File: src/rtl/sipo_frame_ctrl.sv
// Sequencing controller for a WIDTH-bit serial-in/parallel-out shift register.
// Frames serial bits into words and hands them downstream over valid/ready.
module sipo_frame_ctrl #(
    parameter int WIDTH      = 8,
    parameter int CONTINUOUS = 0,
    parameter int CNT_W      = $clog2(WIDTH)
) (
    input  logic             clk,
    input  logic             rst,
    input  logic             frame_start,
    input  logic             bit_in,
    input  logic             bit_valid,
    output logic             bit_ready,
    output logic             sipo_shift_en,
    output logic             sipo_clr,
    output logic             sipo_serial_in,
    input  logic [WIDTH-1:0] sipo_q,
    output logic [WIDTH-1:0] data_out,
    output logic             data_valid,
    input  logic             data_ready,
    output logic             overrun,
    input  logic             ovr_clr,
    output logic [CNT_W-1:0] bit_cnt,
    output logic             busy
);

    typedef enum logic [1:0] {
        ST_IDLE    = 2'd0,
        ST_SHIFT   = 2'd1,
        ST_CAPTURE = 2'd2
    } state_t;

    state_t             state_reg;
    state_t             state_next;
    logic [CNT_W-1:0]   bit_cnt_reg;
    logic [CNT_W-1:0]   bit_cnt_next;
    logic [WIDTH-1:0]   data_out_reg;
    logic [WIDTH-1:0]   data_out_next;
    logic               data_valid_reg;
    logic               data_valid_next;
    logic               overrun_reg;
    logic               overrun_next;

    logic               last_bit;
    logic               capture_load;
    logic               capture_drop;

    assign last_bit = (bit_cnt_reg == CNT_W'(WIDTH - 1));

    // A completed word is only accepted into the holding register when the
    // previous one has left (or is leaving on this very edge).
    assign capture_load = (state_reg == ST_CAPTURE) && (!data_valid_reg || data_ready);
    assign capture_drop = (state_reg == ST_CAPTURE) && data_valid_reg && !data_ready;

    // State register
    always_ff @(posedge clk or posedge rst) begin
        if (rst) begin
            state_reg <= ST_IDLE;
        end else begin
            state_reg <= state_next;
        end
    end

    // Next-state logic
    always_comb begin
        state_next = state_reg;
        case (state_reg)
            ST_IDLE: begin
                if (frame_start) begin
                    state_next = ST_SHIFT;
                end
            end
            ST_SHIFT: begin
                if (sipo_shift_en && last_bit) begin
                    state_next = ST_CAPTURE;
                end
            end
            ST_CAPTURE: begin
                if (frame_start || (CONTINUOUS != 0)) begin
                    state_next = ST_SHIFT;
                end else begin
                    state_next = ST_IDLE;
                end
            end
            default: state_next = ST_IDLE;
        endcase
    end

    // Output logic; frame_start blocks shifting so an aborted frame restarts cleanly
    always_comb begin
        bit_ready      = (state_reg == ST_SHIFT) && !frame_start;
        sipo_shift_en  = bit_valid && bit_ready;
        sipo_clr       = frame_start;
        sipo_serial_in = bit_in;
        busy           = (state_reg != ST_IDLE);
    end

    always_comb begin
        bit_cnt_next = bit_cnt_reg;
        if (frame_start) begin
            bit_cnt_next = '0;
        end else if (sipo_shift_en) begin
            bit_cnt_next = last_bit ? '0 : bit_cnt_reg + 1'b1;
        end
    end

    // A load on the same edge as a transfer keeps valid high with the new word
    always_comb begin
        data_out_next   = data_out_reg;
        data_valid_next = data_valid_reg;
        if (capture_load) begin
            data_out_next   = sipo_q;
            data_valid_next = 1'b1;
        end else if (data_valid_reg && data_ready) begin
            data_valid_next = 1'b0;
        end
    end

    always_comb begin
        overrun_next = overrun_reg;
        if (capture_drop) begin
            overrun_next = 1'b1;
        end else if (ovr_clr) begin
            overrun_next = 1'b0;
        end
    end

    always_ff @(posedge clk or posedge rst) begin
        if (rst) begin
            bit_cnt_reg    <= '0;
            data_out_reg   <= '0;
            data_valid_reg <= 1'b0;
            overrun_reg    <= 1'b0;
        end else begin
            bit_cnt_reg    <= bit_cnt_next;
            data_out_reg   <= data_out_next;
            data_valid_reg <= data_valid_next;
            overrun_reg    <= overrun_next;
        end
    end

    assign bit_cnt    = bit_cnt_reg;
    assign data_out   = data_out_reg;
    assign data_valid = data_valid_reg;
    assign overrun    = overrun_reg;

endmodule

File: config.mk
export PLATFORM = asap7
export DESIGN_NAME = sipo_frame_ctrl
export DESIGN_NICKNAME = d
export VERILOG_FILES = /design/src/rtl/sipo_frame_ctrl.sv
export SDC_FILE = /design/constraint.sdc
export NUM_CORES = 1
export LEC_CHECK = 0
export CAP_MARGIN = 5
export CORE_ASPECT_RATIO = 1.1
export CORE_MARGIN = 0.5
export CORE_UTILIZATION = 54
export CORNER = BC
export CTS_BUF_LIST = BUFx16f_ASAP7_75t_R
export CTS_CLUSTER_DIAMETER = 8
export DETAILED_ROUTE_END_ITERATION = 7
export DONT_BUFFER_PORTS = 1
export HOLD_SLACK_MARGIN = 3.0
export PLACE_DENSITY_LB_ADDON = 0.25
export REMOVE_ABC_BUFFERS = 1
export SKIP_CTS_REPAIR_TIMING = 1
export SLEW_MARGIN = 20
export SYNTH_ARGS = -nofsm -noshare
export SYNTH_HDL_FRONTEND = slang
export SYNTH_SLANG_ARGS = --single-unit
export TNS_END_PERCENT = 50
File: constraint.sdc
# times in ps, capacitances in fF
create_clock -name clk -period 150 [get_ports clk]
set_input_delay 15 -clock clk [delete_from_list [all_inputs] [get_ports clk]]
set_output_delay 15 -clock clk [all_outputs]
set_load 1 [all_outputs]
==> impl_summary.log, run 1 <==
INFO  metric areaGrowthSynthToFinish = 39.64%
INFO  metric timing.critical_path.max_delay_family = simple AND/OR/NAND/NOR gates
INFO  metric finClkSkew = 0.9940 ps
INFO  metric synth_xor_area_frac = 0
INFO  metric numCtsBuffers = 3
INFO  metric grt_setup_unrepaired = no
INFO  metric vias_in_the_first_global_route = 689
INFO  metric worstSetupPathType = flip-flop to flip-flop
INFO  metric final.setup.tns = 0 ps
INFO  metric timing.critical_path.fanout_max = 3
INFO  metric synth-seq-cells = 15
INFO  metric grt_first_pass_wirelength = 276 µm
INFO  metric setup.worst_path.end_class = flip-flop
INFO  metric tritoncts_clock_tree = done
INFO  metric remaining_drc_errors = 0
INFO  metric ir_drop = 12630 µV
INFO  metric worstMarginPinSlew = about 93 ps
INFO  metric placedInstanceArea = approximately 12 µm²
INFO  metric clock-sinks = 15
INFO  metric ant_nets = 0
INFO  metric globalplace.congestion = 0.5660
INFO  metric n_antenna_cell = 0
INFO  metric dpl.cell_count = 122
INFO  metric area_share_of_fa_ha_maj_cells_after_synthesis = 0
INFO  metric synth_cell_area = 10.41 µm²
INFO  metric share_comb_of_total_power = 0.126
INFO  metric fin_area = between 10 and 15 µm²
INFO  metric switching_power = between 90 and 100 µW
INFO  metric fraction_of_power_consumed_by_the_clock_network = 0.571
INFO  metric top_area_cell_type_share_of_the_netlist_area = 0.5462
INFO  metric final_cells = between 100 and 150
INFO  metric clockRootBuffer = BUFx16f_ASAP7_75t_R
INFO  metric period_share = 0.9727
INFO  metric all_layer_gr_usage = 0.07684
INFO  metric cellLeakagePower = 7.457 nW
INFO  metric syn-mean-instance-area = 0.1370 µm²
INFO  metric num_rows = 16
INFO  metric die_width = between 5 and 6 µm
INFO  metric critical_path_required = 174 ps
INFO  metric synth_compound_gate_area_share = 0.1443
INFO  metric crit_path_top_delay_cell = DFFASRHQNx1_ASAP7_75t_R
INFO  metric multiInputGateArea = 3.455 µm²
INFO  metric synth_simple_gate_area_frac = 0.1877
INFO  metric vias = 766
INFO  metric largest_stage_delay_on_the_critical_path = 42 ps
INFO  metric largest_register_ffs = 8
INFO  metric grt_max_degree = 17
INFO  metric power.share.sequential = 0.303
INFO  metric drt-vias-per-instance = 5.247
INFO  metric synth.area.top_cells = DFFASRHQNx1_ASAP7_75t_R (55%), INVx1_ASAP7_75t_R (8.0%), OA21x2_ASAP7_75t_R (7.8%), NAND2x1_ASAP7_75t_R (7.6%), AND3x1_ASAP7_75t_R (3.4%)
INFO  metric cts.htree.levels = 1
INFO  metric cts.reportedPaths.clkPinSlew = 7 ps
INFO  metric final_nets = 130
INFO  metric drt-total-wl = 194 µm
INFO  metric final_layout_size_suffix_gt1_frac = 0.3596
INFO  metric netlist.top_cell.by_area = DFFASRHQNx1_ASAP7_75t_R
INFO  metric floorplan.io_pins = 33
INFO  metric core-area = 17.73 µm²
INFO  metric yosysWarnings = 1
INFO  metric postSynthCellCount = 76
INFO  metric dominant_combinational_cell_family_by_area_after_synthesis = simple AND/OR/NAND/NOR gates
INFO  metric netlist-cell-type-count = 19
INFO  metric run_status = completed
INFO  metric mostFrequentLayoutCell = BUFx2_ASAP7_75t_R
INFO  metric final.min_clock_period = 145.9 ps
INFO  metric share_of_the_core_filled_with_cells = 0.8199
INFO  metric slew_headroom = 0.7091
INFO  metric numPortBuffers = 0
INFO  metric number_of_drc_violations_after_detailed_routing_iteration_0 = 3
INFO  metric timing.final.max_slew_violations = 0
INFO  metric num-fill-cells = approximately 80
INFO  metric clk_path_buf_depth = 2
INFO  metric timing_hold_violations_final = 0
INFO  metric drt_first_pass_iters = 2
INFO  metric most-common-layout-cells = BUFx2_ASAP7_75t_R (20), INVx1_ASAP7_75t_R (19), DFFASRHQNx1_ASAP7_75t_R (15), TIEHIx1_ASAP7_75t_R (15), NAND2x1_ASAP7_75t_R (9)
INFO  metric place.detailed.hpwl = 116.9 µm
INFO  metric fmax = between 6000 and 7000 MHz
INFO  metric critical_path_buf_inv_count = 1
INFO  metric fp.dieArea = 29.07 µm²
INFO  metric grt.overflow.total = 0
INFO  metric startpoint_type = flip-flop
INFO  metric internal_power = 338.5 µW
INFO  metric max-cap-violations = 0
INFO  metric fp.dieH = 5.605 µm
INFO  metric switching_share = 0.2263
INFO  metric cell_chain_of_the_critical_path = OR2x2, OR5x1, BUFx3, AND3x1, AO21x1
INFO  metric routed_wire_length_per_instance = 1.329 µm
INFO  metric worstSkewPairLatency = around 27 ps
INFO  metric synth-seq-area-share = 0.5462
INFO  metric worst-endpoint-arrival = approximately 170 ps
INFO  metric timing.hold.worst.class = primary input to flip-flop
INFO  metric total_power = ~440 µW
INFO  metric setup-violations-final = 0
INFO  metric sequential_cell_area = 5.686 µm²
INFO  metric floorplan.initialDensity = 0.5872
INFO  metric powerDensity = about 30000 nW/µm²
## synth_stat cells
| library cell | count |
|---|---|
| INVx1_ASAP7_75t_R | 19 |
| DFFASRHQNx1_ASAP7_75t_R | 15 |
| NAND2x1_ASAP7_75t_R | 9 |
| OA21x2_ASAP7_75t_R | 8 |
| AND3x1_ASAP7_75t_R | 4 |
| AO21x1_ASAP7_75t_R | 4 |
| BUFx2_ASAP7_75t_R | 3 |
| BUFx3_ASAP7_75t_R | 2 |
| NOR2x1_ASAP7_75t_R | 2 |
| AND2x2_ASAP7_75t_R | 1 |
| AND4x1_ASAP7_75t_R | 1 |
| AO21x2_ASAP7_75t_R | 1 |
| AO32x1_ASAP7_75t_R | 1 |
| NOR3x1_ASAP7_75t_R | 1 |
| OA211x2_ASAP7_75t_R | 1 |
| OR2x2_ASAP7_75t_R | 1 |
| OR3x1_ASAP7_75t_R | 1 |
| OR5x1_ASAP7_75t_R | 1 |
| TIEHIx1_ASAP7_75t_R | 1 |
## layout make-up
type,count,share of cell area
Timing Repair Buffer,25,0.1344
Clock buffer,3,0.06620
Clock inverter,1,0.004012
Tie cell,15,0.04514
Sequential cell,15,0.3912
Tap cell,32,0.06419
Multi-Input combinational cell,36,0.2377
Inverter,19,0.05717
## worst reg2reg max path: cells and delay by family, from the launching register on
kind	cells	stage delay, ps
compound gates	1	15
buf+inv	1	17
flops	1	42
simple gates	3	68
## layer usage
metal | share of wire | global-route usage | wire [µm]
M3 | 0.48 | 0.1564 | 93
M6 | 0 | 0 | 0
M7 | 0 | 0 | 0
M2 | 0.34 | 0.1561 | 65
M5 | 0.088 | 0.02956 | 17
M4 | 0.088 | 0.03785 | 17
## per-stage QoR
step | setup WS, ps | hold WS, ps
after global routing | 1.183 | 4.356
after CTS | 4.839 | -8.901
final | 4.096 | 3.637
after detailed placement | 6.668 | 20.03
after floorplan | -17.65 | 19.47
after global placement | 7.879 | 19.79
## cells by family after synthesis
kind of cell    Yosys count
compound gates           15
buf+inv                  24
flops                    15
other cells               1
simple gates             21
## final timing paths
| check | startpoint | endpoint | slack (ps) | depth (start not counted) |
|---|---|---|---|---|
| min | ovr_clr | overrun$_DFFE_PP0P_ | 4 | 3 |
| min reg2reg | bit_cnt[2]$_DFFE_PP0P_ | state_reg[1]$_DFFE_PP0P_ | 47 | 1 |
| max | bit_cnt[1]$_DFFE_PP0P_ | bit_cnt[2]$_DFFE_PP0P_ | 4 | 5 |
| max in group asynchronous | rst | state_reg[0]$_DFFE_PP0P_ | 125 | 2 |
| min in group asynchronous | rst | data_out[3]$_DFFE_PP0P_ | 7 | 2 |
| max reg2reg | bit_cnt[1]$_DFFE_PP0P_ | bit_cnt[2]$_DFFE_PP0P_ | 4 | 5 |
## power by group through the flow
stage,logic [mW],clock network (mW),registers [mW]
2_1_floorplan,0.0344,0,0.135
3_3_place_gp,0.0424,0,0.134
3_5_place_dp,0.0425,0,0.134
4_1_cts,0.0428,0.252,0.132
5_1_grt,0.0583,0.257,0.133
6_report,0.0553,0.250,0.132
(Power assumes the default switching activity.)
==> run 2: changes to the inputs <==
--- a/config.mk
+++ b/config.mk
@@ -8,7 +8,7 @@
 export CAP_MARGIN = 5
 export CORE_ASPECT_RATIO = 1.1
 export CORE_MARGIN = 0.5
-export CORE_UTILIZATION = 54
+export CORE_UTILIZATION = 59
 export CORNER = BC
 export CTS_BUF_LIST = BUFx16f_ASAP7_75t_R
 export CTS_CLUSTER_DIAMETER = 8
==> constraint.sdc (replaced) <==
# times in ps, capacitances in fF
create_clock -name clk -period 140 [get_ports clk]
set_input_delay 14 -clock clk [delete_from_list [all_inputs] [get_ports clk]]
set_output_delay 14 -clock clk [all_outputs]
set_load 1 [all_outputs]
==> impl_summary.log, run 2 (synthesis results as in run 1) <==
INFO  metric run_status = finished, violations left
INFO  metric failed_checks = negative setup slack
INFO  metric n_antenna_cell = 0
INFO  metric timing.critical_path.fanout_max = 8
INFO  metric fmax = 6421 MHz
INFO  metric powerDensity = 31020 nW/µm²
INFO  metric remaining_drc_errors = 0
INFO  metric vias = 859
INFO  metric cellLeakagePower = 8.770 nW
INFO  metric finClkSkew = 1.315 ps
INFO  metric floorplan.io_pins = 33
INFO  metric grt.overflow.total = 0
INFO  metric worstSetupStartpoint = state_reg[0]$_DFFE_PP0P_
INFO  metric largest_register_ffs = 8
INFO  metric drt-vias-per-instance = 5.471
INFO  metric final_nets = 141
INFO  metric place.detailed.hpwl = 127.7 µm
INFO  metric share_of_the_core_filled_with_cells = 0.9144
INFO  metric largest_stage_delay_on_the_critical_path = 43 ps
INFO  metric most-common-layout-cells = BUFx2_ASAP7_75t_R (20), INVx1_ASAP7_75t_R (19), DFFASRHQNx1_ASAP7_75t_R (15), TIEHIx1_ASAP7_75t_R (15), BUFx3_ASAP7_75t_R (15)
INFO  metric timing.critical_path.max_delay_family = buffers and inverters
INFO  metric final.setup.tns = -165.6 ps
INFO  metric grt_max_degree = 16
INFO  metric worstSkewPairLatency = ~28 ps
INFO  metric holdWs = roughly 3.2 ps
INFO  metric all_layer_gr_usage = 0.09535
INFO  metric routed_wire_length_per_instance = 1.580 µm
INFO  metric timing_hold_violations_final = 0
INFO  metric critical_path_buf_inv_count = 3
INFO  metric vias_in_the_first_global_route = approximately 720
INFO  metric clock-sinks = 15
INFO  metric dpl.cell_count = 129
INFO  metric cts.reportedPaths.clkPinSlew = 7 ps
INFO  metric clk_path_buf_depth = 2
INFO  metric worstMarginPinSlew = just over 90 ps
INFO  metric hold_path_startpoint = bit_valid
INFO  metric setup-violations-final = 14
INFO  metric clockRootBuffer = BUFx16f_ASAP7_75t_R
INFO  metric startpoint_type = flip-flop
INFO  metric setup.worst_path.end_class = flip-flop
INFO  metric numCtsBuffers = 3
INFO  metric drt_first_pass_iters = 4
INFO  metric ir_drop = 11460 µV
INFO  metric cts.htree.levels = 1
INFO  metric timing.hold.worst.class = primary input to flip-flop
INFO  metric slack_of_the_critical_path = -15.74 ps
INFO  metric period_share = 1.112
INFO  metric mostFrequentLayoutCell = BUFx2_ASAP7_75t_R
INFO  metric final.min_clock_period = 155.7 ps
INFO  metric num_rows = 16
INFO  metric cell_chain_of_the_critical_path = INVx1, BUFx3, OR3x1, BUFx6f, NAND2x1, OA21x2
INFO  metric numPortBuffers = 0
INFO  metric drt-total-wl = between 200 and 250 µm
INFO  metric ant_nets = 0
INFO  metric grt_first_pass_wirelength = 298 µm
INFO  metric areaGrowthSynthToFinish = 49.58%
INFO  metric timing.final.max_slew_violations = 0
INFO  metric number_of_drc_violations_after_detailed_routing_iteration_0 = 5
INFO  metric die_width = 5.005 µm
INFO  metric total_power = slightly below 500 µW
INFO  metric worst-endpoint-arrival = 170 ps
INFO  metric final_layout_size_suffix_gt1_frac = 0.4320
INFO  metric critical_path_required = roughly 150 ps
INFO  metric fp.dieH = 5.406 µm
INFO  metric worstSetupPathType = flip-flop to flip-flop
INFO  metric crit_path_top_delay_cell = DFFASRHQNx1_ASAP7_75t_R
INFO  metric floorplan.initialDensity = 0.6113
INFO  metric slew_headroom = 0.7166
INFO  metric grt_setup_unrepaired = yes
INFO  metric max-cap-violations = 0
INFO  metric rr_startpoint = state_reg[0]$_DFFE_PP0P_
INFO  metric final_cells = 157
INFO  metric core-area = around 17 µm²
INFO  metric globalplace.congestion = 0.5049
INFO  metric tritoncts_clock_tree = done
INFO  metric fp.dieArea = roughly 27 µm²
## run 2: changes by cell type in the layout (fill, tap and decap cells not counted), sizes merged
cell	delta
BUF	+11
## run 2: power by group
| group | internal [mW] | switching (mW) |
|---|---|---|
| registers | 0.135 | 0.00762 |
| clock network | 0.198 | 0.0722 |
| logic | 0.0379 | 0.0330 |
| total | 0.370 | 0.113 |
## run 2: per-stage QoR
stage,cell area [µm²],worst slack [ps]
2_1_floorplan,10.63,-27.65
3_3_place_gp,12.67,-0.8281
3_5_place_dp,12.67,-5.071
4_1_cts,13.69,-18.00
5_1_grt,15.57,-21.43
6_report,15.57,-15.74
## run 2: final cells by class
class,instances,area (µm²)
Sequential cell,15,5.686
Clock inverter,1,0.05832
Tap cell,32,0.9331
Tie cell,15,0.6561
Fill cell,56,1.458
Timing Repair Buffer,36,2.916
Clock buffer,3,0.9623
Inverter,19,0.8311
Multi-Input combinational cell,36,3.528
## run 2: metal layers
layer  GRT usage  up-vias  routed length (µm)
M7             0        -                   0
M3        0.2010       82                 138
M6             0        0                   0
M2        0.1795      434                  69
M5       0.04615        0                  14
M4       0.03972       29                  26
M1             -      314                   -
## run 2: worst paths after layout
| path | end | slack [ps] | cells after the start |
|---|---|---|---|
| min in group asynchronous | data_out[0]$_DFFE_PP0P_ | 7 | 2 |
| max reg2reg | data_out[1]$_DFFE_PP0P_ | -16 | 6 |
| max | data_out[1]$_DFFE_PP0P_ | -16 | 6 |
| min | bit_cnt[0]$_DFFE_PP0P_ | 3 | 2 |
| min reg2reg | data_out[5]$_DFFE_PP0P_ | 49 | 2 |
| max in group asynchronous | data_valid$_DFFE_PP0P_ | 117 | 2 |
==> run 3: changes to the inputs <==
--- a/config.mk
+++ b/config.mk
@@ -5,15 +5,15 @@
 export SDC_FILE = /design/constraint.sdc
 export NUM_CORES = 1
 export LEC_CHECK = 0
+export BUFFER_PORTS_ARGS = -buffer_cell BUFx2_ASAP7_75t_R
 export CAP_MARGIN = 5
 export CORE_ASPECT_RATIO = 1.1
 export CORE_MARGIN = 0.5
-export CORE_UTILIZATION = 59
+export CORE_UTILIZATION = 48
 export CORNER = BC
 export CTS_BUF_LIST = BUFx16f_ASAP7_75t_R
 export CTS_CLUSTER_DIAMETER = 8
 export DETAILED_ROUTE_END_ITERATION = 7
-export DONT_BUFFER_PORTS = 1
 export HOLD_SLACK_MARGIN = 3.0
 export PLACE_DENSITY_LB_ADDON = 0.25
 export REMOVE_ABC_BUFFERS = 1
==> impl_summary.log, run 3 (synthesis results as in run 1) <==
INFO  metric timing_hold_violations_final = 0
INFO  metric switching_power = between 100 and 150 µW
INFO  metric worst-endpoint-arrival = 150 ps
INFO  metric final_layout_size_suffix_gt1_frac = 0.4894
INFO  metric grt_first_pass_wirelength = 316 µm
INFO  metric clk_path_buf_depth = 2
INFO  metric vias = roughly 870
INFO  metric final.min_clock_period = 164.1 ps
INFO  metric core-area = 20.08 µm²
INFO  metric all_layer_gr_usage = 0.07999
INFO  metric areaGrowthSynthToFinish = 61.21%
INFO  metric period_share = 1.172
INFO  metric startpoint_type = flip-flop
INFO  metric drt-total-wl = 220 µm
INFO  metric fin_area = 16.78 µm²
INFO  metric slack_of_the_critical_path = -24.13 ps
INFO  metric floorplan.io_pins = 33
INFO  metric max-cap-violations = 0
INFO  metric timing.critical_path.fanout_max = 4
INFO  metric globalplace.congestion = between 0.4 and 0.5
INFO  metric clockRootBuffer = BUFx16f_ASAP7_75t_R
INFO  metric rr_startpoint = state_reg[0]$_DFFE_PP0P_
INFO  metric switching_share = 0.2247
INFO  metric timing.final.max_slew_violations = 0
INFO  metric internal_power = 378.4 µW
INFO  metric share_comb_of_total_power = 0.165
INFO  metric setup.worst_path.end_class = primary output
INFO  metric power.share.sequential = 0.294
INFO  metric numCtsBuffers = 3
INFO  metric tritoncts_clock_tree = done
INFO  metric routed_wire_length_per_instance = 1.257 µm
INFO  metric worstSetupPathType = flip-flop to primary output
INFO  metric vias_in_the_first_global_route = around 790
INFO  metric setup-violations-final = 15
INFO  metric fraction_of_power_consumed_by_the_clock_network = 0.541
INFO  metric largest_register_ffs = 8
INFO  metric placedInstanceArea = 14.57 µm²
INFO  metric failed_checks = negative setup slack
INFO  metric fp.dieArea = 32.01 µm²
INFO  metric drt_first_pass_iters = 2
INFO  metric critical_path_required = 126 ps
INFO  metric run_status = finished, violations left
INFO  metric slack_of_the_worst_reg_to_reg_path = -22 ps
INFO  metric numPortBuffers = 30
INFO  metric die_width = 5.440 µm
INFO  metric n_antenna_cell = 0
INFO  metric critical_path.reg2reg.endpoint = data_out[7]$_DFFE_PP0P_
INFO  metric slew_headroom = 0.7193
INFO  metric remaining_drc_errors = 0
INFO  metric ant_nets = 0
INFO  metric ir_drop = between 15000 and 20000 µV
INFO  metric grt.overflow.total = 0
INFO  metric final_nets = approximately 160
INFO  metric mostFrequentLayoutCell = BUFx2_ASAP7_75t_R
INFO  metric r2r_cells = 6
INFO  metric powerDensity = around 29000 nW/µm²
INFO  metric cts.htree.levels = 1
INFO  metric clock-sinks = 15
INFO  metric cts.reportedPaths.clkPinSlew = 7 ps
INFO  metric cellLeakagePower = 9.632 nW
INFO  metric grt_max_degree = 17
INFO  metric num_rows = 17
INFO  metric fp.dieH = 5.884 µm
INFO  metric finClkSkew = about 1.3 ps
INFO  metric grt_setup_unrepaired = yes
INFO  metric number_of_drc_violations_after_detailed_routing_iteration_0 = 9
INFO  metric drt-vias-per-instance = about 5.0
INFO  metric most-common-layout-cells = BUFx2_ASAP7_75t_R (39), INVx1_ASAP7_75t_R (20), DFFASRHQNx1_ASAP7_75t_R (15), TIEHIx1_ASAP7_75t_R (15), BUFx3_ASAP7_75t_R (12)
INFO  metric holdWs = roughly 6.6 ps
INFO  metric fmax = 6093 MHz
INFO  metric worstMarginPinSlew = 89.83 ps
INFO  metric floorplan.initialDensity = 0.5185
INFO  metric worstSkewPairLatency = approximately 28 ps
INFO  metric place.detailed.hpwl = 133.5 µm
INFO  metric timing.hold.worst.class = primary input to async pin
==> run 3: changes by cell type in the layout (fill, tap and decap cells not counted) <==
| cell | previous run | this run |
|---|---|---|
| INVx2_ASAP7_75t_R | 1 | 0 |
| NAND2x2_ASAP7_75t_R | 1 | 2 |
| INVx1_ASAP7_75t_R | 19 | 20 |
| NAND2x1_ASAP7_75t_R | 8 | 7 |
| BUFx3_ASAP7_75t_R | 15 | 12 |
| AND4x1_ASAP7_75t_R | 0 | 1 |
| BUFx2_ASAP7_75t_R | 20 | 39 |
| AND4x2_ASAP7_75t_R | 1 | 0 |
==> run 3: worst max-delay path by stage <==
stage,end,slack [ps],cells after the start,from
2_1_floorplan,data_out[0]$_DFFE_PP0P_,-28,4,state_reg[0]$_DFFE_PP0P_
3_3_place_gp,state_reg[0]$_DFFE_PP0P_,-9,4,bit_cnt[1]$_DFFE_PP0P_
4_1_cts,sipo_shift_en,-27,4,state_reg[0]$_DFFE_PP0P_
6_report,sipo_shift_en,-24,4,state_reg[0]$_DFFE_PP0P_
3_5_place_dp,state_reg[0]$_DFFE_PP0P_,-9,4,bit_cnt[1]$_DFFE_PP0P_
5_1_grt,sipo_shift_en,-29,4,state_reg[0]$_DFFE_PP0P_
==> run 3: cell type report <==
| class | instances | area (µm²) |
|---|---|---|
| clock buffers | 3 | 0.9623 |
| flip-flops and latches | 15 | 5.686 |
| repair buffers | 52 | 4.039 |
| fillers | 87 | 3.295 |
| multi-input cells | 36 | 3.572 |
| well taps | 34 | 0.9914 |
| inverters | 19 | 0.8311 |
| tie cells | 15 | 0.6561 |
| clock inverters | 1 | 0.04374 |
==> run 3: metrics by stage <==
stage,utilization,worst slack [ps],TNS [ps],total power [mW],instances
floorplan,-,-27.65,-240.5,0.1816,85
global placement,0.7255,-8.825,-31.73,0.2121,157
detailed placement,0.7255,-8.730,-50.55,0.2125,157
CTS,0.7756,-26.51,-133.3,0.4769,161
global route,0.8359,-28.91,-336.7,0.5000,175
finish,0.8359,-24.13,-271.3,0.4881,175
==> run 3: worst max-delay path: stages, from the launching register on <==
cell and delay (ps):
DFFASRHQNx1_ASAP7_75t_R 49, INVx1_ASAP7_75t_R 16, BUFx3_ASAP7_75t_R 16, AND4x1_ASAP7_75t_R 25
BUFx3_ASAP7_75t_R 16
==> run 3: power groups by stage <==
stage / combinational [mW] / sequential [mW] / clock [mW]
final: 0.0806 / 0.143 / 0.264
after global routing: 0.0842 / 0.144 / 0.272
after CTS: 0.0690 / 0.143 / 0.265
after detailed placement: 0.0684 / 0.144 / 0
after global placement: 0.0682 / 0.144 / 0
after floorplan: 0.0369 / 0.145 / 0
==> run 3: per-layer routing <==
layer / global-route usage / up-vias / wire [µm]
M5: 0.05548 / 0 / 14
M4: 0.03034 / 22 / 20
M6: 0 / 0 / 0
M2: 0.1865 / 444 / 78
M3: 0.1334 / 60 / 107
M7: 0 / - / 0
M1: - / 346 / -
